[config.mk]
export PLATFORM = ihp-sg13g2
export DESIGN_NAME = if_fetch_stage_flat
export DESIGN_NICKNAME = d
export VERILOG_FILES = /design/src/rtl/mips_pkg.sv /design/src/rtl/if_fetch_stage_if.sv /design/src/rtl/if_fetch_stage_ifid_reg.sv /design/src/rtl/if_fetch_stage.sv /design/src/flat_wrapper.sv
export SDC_FILE = /design/constraint.sdc
export NUM_CORES = 1
export LEC_CHECK = 0
export BUFFER_PORTS_ARGS = -buffer_cell sg13g2_buf_4
export CELL_PAD_IN_SITES_DETAIL_PLACEMENT = 1
export CELL_PAD_IN_SITES_GLOBAL_PLACEMENT = 1
export CORE_MARGIN = 17
export CORE_UTILIZATION = 47
export DETAILED_ROUTE_END_ITERATION = 7
export PLACE_DENSITY = 0.95
export SYNTH_ARGS = -nofsm -noshare
export SYNTH_HDL_FRONTEND = slang
export SYNTH_HIERARCHICAL = 1
export SYNTH_SLANG_ARGS = --single-unit
[constraint.sdc]
create_clock -name clk -period 2.9 [get_ports clk]
set_input_delay 0 -clock clk [delete_from_list [all_inputs] [get_ports clk]]
set_output_delay 0 -clock clk [all_outputs]
set_load 0.02 [all_outputs]
[src/rtl/mips_pkg.sv]
// Shared types and constants for the MIPS instruction-fetch stage.
package mips_pkg;

    localparam int          INSTR_W          = 32;
    localparam logic [31:0] NOP_INSTR        = 32'h0000_0000;
    localparam logic [31:0] DEFAULT_RESET_PC = 32'h0000_0000;

    typedef enum logic [1:0] {
        IDLE  = 2'd0,
        FETCH = 2'd1,
        HOLD  = 2'd2
    } fetch_state_t;

    // Instruction fetches are word aligned; redirect targets drop their low bits.
    function automatic logic [31:0] align_word(input logic [31:0] addr);
        return {addr[31:2], 2'b00};
    endfunction

endpackage

[src/rtl/if_fetch_stage_if.sv]
// Fetch-stage bundle: instruction memory, hazard controls, redirects and IF/ID outputs.
interface if_fetch_stage_if;
    import mips_pkg::*;

    logic [31:0]        pc;
    logic [31:0]        pc_4;
    logic               imem_req;
    logic [31:0]        imem_addr;
    logic               imem_ready;
    logic [INSTR_W-1:0] imem_rdata;
    logic               stall;
    logic               flush;
    logic               branch_taken;
    logic [31:0]        branch_target;
    logic               jump;
    logic [31:0]        jump_target;
    logic [INSTR_W-1:0] ifid_instr;
    logic [31:0]        ifid_pc_4;
    logic               ifid_valid;

    modport master (
        output pc, imem_req, imem_addr, ifid_instr, ifid_pc_4, ifid_valid,
        input  pc_4, imem_ready, imem_rdata, stall, flush,
               branch_taken, branch_target, jump, jump_target
    );

    modport slave (
        input  pc, imem_req, imem_addr, ifid_instr, ifid_pc_4, ifid_valid,
        output pc_4, imem_ready, imem_rdata, stall, flush,
               branch_taken, branch_target, jump, jump_target
    );

endinterface

[src/rtl/if_fetch_stage_ifid_reg.sv]
// IF/ID pipeline register; flush beats stall, stall beats load.
module ifid_reg
    import mips_pkg::*;
(
    input  logic               clk,
    input  logic               rst,
    input  logic               load,
    input  logic               stall,
    input  logic               flush,
    input  logic [INSTR_W-1:0] instr_in,
    input  logic [31:0]        pc_4_in,
    output logic [INSTR_W-1:0] instr,
    output logic [31:0]        pc_4,
    output logic               valid
);

    logic [INSTR_W-1:0] instr_q, instr_d;
    logic [31:0]        pc_4_q,  pc_4_d;
    logic               valid_q, valid_d;

    // NOTE: every always_comb output gets a default first so no latch is inferred.
    always_comb begin
        instr_d = instr_q;
        pc_4_d  = pc_4_q;
        valid_d = valid_q;
        if (flush) begin
            instr_d = NOP_INSTR;
            pc_4_d  = 32'h0000_0000;
            valid_d = 1'b0;
        end else if (!stall && load) begin
            instr_d = instr_in;
            pc_4_d  = pc_4_in;
            valid_d = 1'b1;
        end
    end

    // NOTE: sequential state uses non-blocking assignments so all flops update together.
    always_ff @(posedge clk) begin
        if (rst) begin
            instr_q <= NOP_INSTR;
            pc_4_q  <= 32'h0000_0000;
            valid_q <= 1'b0;
        end else begin
            instr_q <= instr_d;
            pc_4_q  <= pc_4_d;
            valid_q <= valid_d;
        end
    end

    assign instr = instr_q;
    assign pc_4  = pc_4_q;
    assign valid = valid_q;

endmodule

[src/rtl/if_fetch_stage.sv]
// MIPS instruction-fetch stage: PC register, next-PC selection, imem request,
// one-entry hold buffer for words returning under stall, and the IF/ID register.
module if_fetch_stage
    import mips_pkg::*;
#(
    parameter logic [31:0] RESET_PC = DEFAULT_RESET_PC
) (
    input  logic             clk,
    input  logic             rst,
    if_fetch_stage_if.master bus
);

    fetch_state_t       state_q, state_d;
    logic [31:0]        pc_q, pc_d;
    logic [INSTR_W-1:0] buf_instr_q, buf_instr_d;
    logic [31:0]        buf_pc_4_q, buf_pc_4_d;

    logic               redirect;
    logic [31:0]        redirect_pc;
    logic               ifid_load;
    logic [INSTR_W-1:0] ifid_instr_in;
    logic [31:0]        ifid_pc_4_in;

    // Redirects are ignored in IDLE; branch wins over jump.
    assign redirect    = (bus.branch_taken || bus.jump) && (state_q != IDLE);
    assign redirect_pc = align_word(bus.branch_taken ? bus.branch_target : bus.jump_target);

    always_comb begin
        state_d       = state_q;
        pc_d          = pc_q;
        buf_instr_d   = buf_instr_q;
        buf_pc_4_d    = buf_pc_4_q;
        ifid_load     = 1'b0;
        ifid_instr_in = bus.imem_rdata;
        ifid_pc_4_in  = bus.pc_4;

        case (state_q)
            IDLE: state_d = FETCH;

            FETCH: begin
                if (redirect) begin
                    pc_d = redirect_pc;
                end else if (bus.imem_ready) begin
                    pc_d = bus.pc_4;
                    if (bus.stall) begin
                        buf_instr_d = bus.imem_rdata;
                        buf_pc_4_d  = bus.pc_4;
                        state_d     = HOLD;
                    end else begin
                        ifid_load = 1'b1;
                    end
                end
            end

            HOLD: begin
                // Leaving HOLD on a redirect simply abandons the buffered word.
                if (redirect) begin
                    pc_d    = redirect_pc;
                    state_d = FETCH;
                end else if (!bus.stall) begin
                    ifid_load     = 1'b1;
                    ifid_instr_in = buf_instr_q;
                    ifid_pc_4_in  = buf_pc_4_q;
                    state_d       = FETCH;
                end
            end

            default: state_d = IDLE;
        endcase
    end

    // NOTE: the hold buffer is a couple of plain flops, so it is reset like any other register.
    always_ff @(posedge clk) begin
        if (rst) begin
            state_q     <= IDLE;
            pc_q        <= RESET_PC;
            buf_instr_q <= NOP_INSTR;
            buf_pc_4_q  <= 32'h0000_0000;
        end else begin
            state_q     <= state_d;
            pc_q        <= pc_d;
            buf_instr_q <= buf_instr_d;
            buf_pc_4_q  <= buf_pc_4_d;
        end
    end

    ifid_reg u_ifid_reg (
        .clk      (clk),
        .rst      (rst),
        .load     (ifid_load),
        .stall    (bus.stall),
        .flush    (bus.flush),
        .instr_in (ifid_instr_in),
        .pc_4_in  (ifid_pc_4_in),
        .instr    (bus.ifid_instr),
        .pc_4     (bus.ifid_pc_4),
        .valid    (bus.ifid_valid)
    );

    assign bus.pc        = pc_q;
    assign bus.imem_addr = pc_q;
    assign bus.imem_req  = (state_q == FETCH);

endmodule

[src/flat_wrapper.sv]
// flat-port wrapper written by rule: the top's interface ports become plain ports
module if_fetch_stage_flat import mips_pkg::*;
#(
    parameter logic [31:0] RESET_PC = DEFAULT_RESET_PC
)
  (clk, rst, bus_pc, bus_imem_req, bus_imem_addr, bus_ifid_instr, bus_ifid_pc_4, bus_ifid_valid, bus_pc_4, bus_imem_ready, bus_imem_rdata, bus_stall, bus_flush, bus_branch_taken, bus_branch_target, bus_jump, bus_jump_target);
  if_fetch_stage_if bus_i ();
  input  logic clk;
  input  logic rst;
  output wire logic [$bits(bus_i.pc)-1:0] bus_pc;
  output wire logic [$bits(bus_i.imem_req)-1:0] bus_imem_req;
  output wire logic [$bits(bus_i.imem_addr)-1:0] bus_imem_addr;
  output wire logic [$bits(bus_i.ifid_instr)-1:0] bus_ifid_instr;
  output wire logic [$bits(bus_i.ifid_pc_4)-1:0] bus_ifid_pc_4;
  output wire logic [$bits(bus_i.ifid_valid)-1:0] bus_ifid_valid;
  input wire logic [$bits(bus_i.pc_4)-1:0] bus_pc_4;
  input wire logic [$bits(bus_i.imem_ready)-1:0] bus_imem_ready;
  input wire logic [$bits(bus_i.imem_rdata)-1:0] bus_imem_rdata;
  input wire logic [$bits(bus_i.stall)-1:0] bus_stall;
  input wire logic [$bits(bus_i.flush)-1:0] bus_flush;
  input wire logic [$bits(bus_i.branch_taken)-1:0] bus_branch_taken;
  input wire logic [$bits(bus_i.branch_target)-1:0] bus_branch_target;
  input wire logic [$bits(bus_i.jump)-1:0] bus_jump;
  input wire logic [$bits(bus_i.jump_target)-1:0] bus_jump_target;
  assign bus_pc = bus_i.pc;
  assign bus_imem_req = bus_i.imem_req;
  assign bus_imem_addr = bus_i.imem_addr;
  assign bus_ifid_instr = bus_i.ifid_instr;
  assign bus_ifid_pc_4 = bus_i.ifid_pc_4;
  assign bus_ifid_valid = bus_i.ifid_valid;
  assign bus_i.pc_4 = bus_pc_4;
  assign bus_i.imem_ready = bus_imem_ready;
  assign bus_i.imem_rdata = bus_imem_rdata;
  assign bus_i.stall = bus_stall;
  assign bus_i.flush = bus_flush;
  assign bus_i.branch_taken = bus_branch_taken;
  assign bus_i.branch_target = bus_branch_target;
  assign bus_i.jump = bus_jump;
  assign bus_i.jump_target = bus_jump_target;
  if_fetch_stage #(.RESET_PC(RESET_PC)) u_core (.clk(clk), .rst(rst), .bus(bus_i));
endmodule
==> results.md, run 1 <==
- CP max FO: 8
- Area Overhead vs Synth: 41.0%
- CTS Buf Count: 49
- # Taps: 0
- Final hold slack: 0.0282 ns
- DR vias: 8053
- FF/Latch Area: 7990 µm²
- DP Wirelength: 31.9 mm
- Metal2 usage: 37.5%
- Largest net degree at the start of global routing: 17
- Setup crit end kind: flip-flop
- Initial Utilization: 48.4%
- Tcrit/Tclk final: 64.7%
- Final setup vio count: 0
- Number of detailed-route iterations in the first pass: 6
- Mapped Area: 16400 µm²
- Layout cell share with drive strength beyond 1: 31.1%
- Post-layout min period: 1.88 ns
- DRC: 0
- Pwr dens: 265 nW/µm²
- Worst slew pin tran: 0.609 ns
- Clock Latency Late Sink: 0.38 ns
- Finished Layout Cells: 1396
- Vias per cell: 5.77
- Clock Skews: 0.00896 ns
- Crit Path Category: flip-flop to flip-flop
- Count of cell types in the netlist: 26
- Hold Vio Cnt, Final: 0
- Core footprint: 33800 µm²
- Metal4 Use GR: 1.05%
- Die H: 221 µm
- # resized after CTS: 0
- Violated checks: max-fanout violations
- Synthesized flop and latch total: 163
- Total track usage: 13.3%
- Global-route wire length before repair: 71.7 mm
- Pleak: 715 nW
- GPL Wtd Cong: 0.581
- Run status: finished with violations
- Post-CTS Setup Bufs: 0
- Fmax: 0.533 GHz
- Number of routed nets with antenna violations: 0
- Power, Total: 6.11 mW
- Number of diodes: 0
- DRT iter0 DRCs: 530
- Post-Synthesis Cells: 863
- Total Wirelength: 48.8 mm
- Place WS: 1.14 ns
- Routed wire length per instance: 34.9 µm
- Setup slack after layout: 1.02 ns
- Clk buf depth: 3
- Vias in the first global route: 8617
- Final Max Slew Viols: 0
- Die Wd: 221 µm
- Crit start category: flip-flop
- Multi-input logic area: 6790 µm²
- Clk Tree Root Cell: buf_8
- Port bufs: 260
- Total gr overflow: 0
- Final Util: 68.2%
- Metal3 usage: 16.9%
- Max Cap Viol: 0
- Filler Cells Inserted: 2046
- Seq/Total Area, Yosys: 48.8%
- Clock net sink count: 163
- CP Data Required Time: 3.14 ns
- Clock Pin Slew Worst Setup and Hold Paths: 0.03 ns
- DP Area: 20400 µm²
- Mean Syn Cell Area: 18.9 µm²
- RSZ-0062 raised after global routing: no
- Die area: 48600 µm²
- Commonest non-fill, non-tap cells in the layout: buf_4, nand2_1, dfrbpq_1, tiehi, mux2_1
- CP arrival: 2.12 ns
- Most Crowded Layer GR: Metal2
- Nets: 1530
- Worst VDD drop: 0.00663 V
- Synth warn: 5
- Worst Hold Class: input pin to flip-flop
- Max-fanout violation count: 1
- CTS H-tree lvls: 5
- CTS tree: done
- Slew HR: 75.7%
- I/O pins: 265
- Commonest non-fill, non-tap cell in the layout: buf_4
- Sum Neg Setup Slack: 0 ns
- Final instance area: 23100 µm²
- Initial antenna violation count: 0
- Number of placed instances, taps included: 1273
- Std cell rows: 48
-- final timing paths --
kind	start	end	slack [ns]	cells past startpoint
hold / removal	bus_flush	u_core/u_ifid_reg/instr[18]	0.03	3
setup / recovery	u_core/state_q[0]	u_core/u_ifid_reg/instr[0]	1.02	8
hold reg to reg	u_core/buf_instr_q[22]	u_core/buf_instr_q[22]	0.30	2
setup reg to reg	u_core/state_q[0]	u_core/u_ifid_reg/instr[0]	1.02	8
-- power by group --
| part | switching, mW | internal [mW] |
|---|---|---|
| sequential | 0.0293 | 3.10 |
| combinational | 0.257 | 0.296 |
| clock | 0.789 | 1.64 |
| total | 1.08 | 5.04 |
-- cell type report --
| type | instances | area share, % |
|---|---|---|
| timing repair buffer | 419 | 24.2 |
| multi-input combinational | 598 | 29.4 |
| clock buffer | 49 | 6.52 |
| tie | 163 | 5.13 |
| clock inverter | 3 | 0.0708 |
| inverter | 1 | 0.0236 |
| sequential | 163 | 34.6 |
-- worst max-delay path: stages (launching register included) --
cell      delay, ns
dfrbpq_1       0.23
nor2b_2        0.21
a21oi_1        0.13
nor3_1         0.16
nor2b_2        0.27
buf_1          0.23
buf_1          0.28
nand2_2        0.14
a21oi_2        0.09
-- cells by family after synthesis --
| kind of cell | count (synthesis) | synth area share [%] |
|---|---|---|
| mux | 124 | 13.8 |
| compound gates | 168 | 12.1 |
| other cells | 2 | 0.0888 |
| simple gates | 306 | 15.7 |
| flops | 163 | 48.8 |
| buf+inv | 100 | 9.55 |
-- Yosys cell counts --
cell      instances  area, µm²
nor2b_2           3       38.1
and2_1           31        281
a221oi_1          2       29.0
a22oi_1           1       10.8
nor2_2            2       21.8
or3_1             1       12.7
nor3_1            2       18.1
tiehi             2       14.5
mux2_1          124       2250
nand2_1         199       1440
nand4_1           1       10.9
a21oi_2          60        871
a21o_1           32        406
a21oi_1          73        662
nand2_2          60        653
nand3b_1          3       38.1
inv_1             1       5.44
buf_8            16        377
nand2b_1          1       9.07
dfrbpq_1        163       7990
buf_16           12        544
or2_1             2       18.1
buf_4            13        189
buf_1            44        319
buf_2            14        127
and4_1            1       14.5
-- state kept, by name, summed over array words and instances, names as in the netlist --
name,flops
u_core/u_ifid_reg/valid,1
u_core/buf_pc_4_q,32
u_core/buf_instr_q,32
u_core/bus.imem_addr,32
u_core/state_q,2
u_core/u_ifid_reg/pc_4,32
u_core/u_ifid_reg/instr,32
-- per-layer routing --
| metal | vias up | wire length, µm |
|---|---|---|
| Metal1 | 3896 | - |
| Metal2 | 3891 | 29000 |
| Metal3 | 263 | 17500 |
| Metal4 | 3 | 2290 |
| Metal5 | - | 15 |
-- timing repair --
item | in CTS | in global routing
endpoints found under the hold margin | 162 | 0
setup endpoints to repair | 0 | 0
hold buffers | 71 | 0
Power figures use the tool's default switching activity.
==> inputs of run 2 (changes only) <==
--- a/config.mk
+++ b/config.mk
@@ -9,9 +9,9 @@
 export CELL_PAD_IN_SITES_DETAIL_PLACEMENT = 1
 export CELL_PAD_IN_SITES_GLOBAL_PLACEMENT = 1
 export CORE_MARGIN = 17
-export CORE_UTILIZATION = 47
+export CORE_UTILIZATION = 39
 export DETAILED_ROUTE_END_ITERATION = 7
-export PLACE_DENSITY = 0.95
+export PLACE_DENSITY = 0.9
 export SYNTH_ARGS = -nofsm -noshare
 export SYNTH_HDL_FRONTEND = slang
 export SYNTH_HIERARCHICAL = 1
==> constraint.sdc (replaced) <==
create_clock -name clk -period 1.7 [get_ports clk]
set_input_delay 0 -clock clk [delete_from_list [all_inputs] [get_ports clk]]
set_output_delay 0 -clock clk [all_outputs]
set_load 0.02 [all_outputs]
==> run 2 against run 1 <==
Net effect: the flow still finishes with violations (max-fanout violations); first-iteration DRC count rose by 8.1%; critical endpoint is now u_core/u_ifid_reg/pc_4[18]; sequential power rose by 71%; final area rose by 1.3%; clock skew rose by 0.0050 ns; sequential share of layout area fell by 0.45 points; worst setup slack got worse by 0.89 ns; largest power group unchanged.
==> results.md, run 2 (synthesis gave the netlist of run 1 again) <==
- Run status: finished with violations
- Violated checks: max-fanout violations
- Die H: 239 µm
- Clock Skews: 0.0140 ns
- Net switching power of the design: 1.82 mW
- DP Wirelength: 32.8 mm
- Net Sw Frac: 17.5%
- Worst slew pin tran: 0.344 ns
- Post-layout min period: 1.57 ns
- Total gr overflow: 0
- Global-route wire length before repair: 68.7 mm
- Setup crit end kind: flip-flop
- Number of diodes: 0
- Clock power share: 39.7%
- CTS tree: done
- Layout cell share with drive strength beyond 1: 32.7%
- Crit Path Category: flip-flop to flip-flop
- Pwr dens: 447 nW/µm²
- Max-fanout violation count: 1
- CP Data Required Time: 1.94 ns
- Nets: 1549
- Initial Utilization: 39.9%
- # Taps: 0
- Slew HR: 86.3%
- Int Power: 8.61 mW
- CTS H-tree lvls: 5
- Metal3 routed WL: 16.7 mm
- Reg2reg setup slack: 0.13 ns
- Pleak: 1160 nW
- Final setup vio count: 0
- Tcrit/Tclk final: 92.4%
- Number of routed nets with antenna violations: 0
- RSZ-0062 raised after global routing: no
- GPL Wtd Cong: 0.590
- Clk buf depth: 3
- Port bufs: 260
- CP cell instances: nor2b_2 -> a21oi_1 -> nor3_1 -> nor2b_2 -> buf_8 -> buf_4 -> nand2_2 -> a21oi_2
- Wire length on Metal4: 1.17 mm
- CTS Buf Count: 49
- Worst Hold Class: input pin to flip-flop
- Area Overhead vs Synth: 42.9%
- CP max FO: 8
- Clock Pin Slew Worst Setup and Hold Paths: 0.03 ns
- DR vias: 7719
- Hold Vio Cnt, Final: 0
- Post-CTS Setup Bufs: 0
- Initial antenna violation count: 0
- Most frequent CP cell: nor2b_2
- Commonest non-fill, non-tap cell in the layout: buf_4
- CP max-delay cell: nor2b_2
- Std cell rows: 53
- Gate power share: 9.1%
- Max Cap Viol: 0
- CP arrival: 1.81 ns
- Routed wire length per instance: 32.6 µm
- Die area: 57000 µm²
- Largest net degree at the start of global routing: 17
- Final Max Slew Viols: 0
- Crit start category: flip-flop
- DRC: 0
- WL Metal2: 28.3 mm
- Core footprint: 41000 µm²
- Sum Neg Setup Slack: 0 ns
- Slowest stage delay, CP: 0.30 ns
- Setup slack after layout: 0.130 ns
- Place WS: 0.144 ns
- Clock net sink count: 163
- Fmax: 0.637 GHz
- Number of detailed-route iterations in the first pass: 4
- Sequential power share: 51.2%
- Die Wd: 239 µm
- I/O pins: 265
- DRT iter0 DRCs: 573
- Total track usage: 10.7%
- Commonest non-fill, non-tap cells in the layout: buf_4, nand2_1, dfrbpq_1, tiehi, mux2_1
- Clk Tree Root Cell: buf_8
- Vias in the first global route: 8545
- Total Wirelength: 46.1 mm
- Vias per cell: 5.46
- Clock Latency Late Sink: 0.38 ns
- Worst VDD drop: 0.0113 V
- Power, Total: 10.4 mW
[run 2: cell count changes in the layout (fill, tap and decap cells not counted)]
cell and delta:
dlygate4sd3_1 +1, buf_8 +6, buf_1 -11, buf_4 +3
buf_2 +20
[run 2: routing by layer]
layer	global-route usage, %	share of wire [%]	up-vias
Metal1	-	-	3923
Metal2	30.5	61	3673
Metal3	13.8	36	123
Metal4	0.443	2.5	0
Metal5	0	0	-
[run 2: critical path, delay by kind of cell, from the launching register on]
kind / cells / cell delay [ns]
simple gates: 4 / 0.72
buf+inv: 2 / 0.30
flops: 1 / 0.22
compound gates: 2 / 0.19
[run 2: repair_timing]
action / 4_1_cts / 5_1_grt
setup endpoints to repair: 0 / 2
endpoints found under the hold margin: 162 / 0
resized for setup: 0 / 1
hold buffers: 72 / 0
[run 2: per-stage QoR]
stage / util, % / instances / hold WS, ns / area (µm²)
finish: 57.0 / 1415 / 0.0290 / 23400
global route: 57.0 / 1415 / 0.00224 / 23400
CTS: 57.0 / 1415 / 0.00162 / 23400
detailed placement: 50.4 / 1291 / 0.181 / 20700
global placement: 50.4 / 1291 / 0.174 / 20700
floorplan: - / 1024 / 0.0844 / 17500
[run 2: layout make-up]
type | instances | area, µm²
Fill cell | 2602 | 17600
Tie cell | 163 | 1180
Multi-Input combinational cell | 598 | 6790
Inverter | 1 | 5.44
Timing Repair Buffer | 438 | 5880
Sequential cell | 163 | 7990
Clock buffer | 49 | 1500
Clock inverter | 3 | 16.3
[run 2: path summary, 6_finish.rpt]
path                               start                         end  cells after the start
hold reg to reg   u_core/buf_instr_q[10]      u_core/buf_instr_q[10]                      2
hold / removal     bus_branch_target[11]    u_core/bus.imem_addr[11]                      4
setup / recovery       u_core/state_q[0]  u_core/u_ifid_reg/pc_4[18]                      8
setup reg to reg       u_core/state_q[0]  u_core/u_ifid_reg/pc_4[18]                      8
[run 2: power groups by stage]
stage / sequential [mW] / clock, mW / combinational [mW]
2_1_floorplan: 5.40 / 0 / 0.437
3_3_place_gp: 5.38 / 0 / 0.796
6_report: 5.34 / 4.14 / 0.946
4_1_cts: 5.34 / 4.14 / 0.929
5_1_grt: 5.35 / 4.36 / 1.01
3_5_place_dp: 5.39 / 0 / 0.812
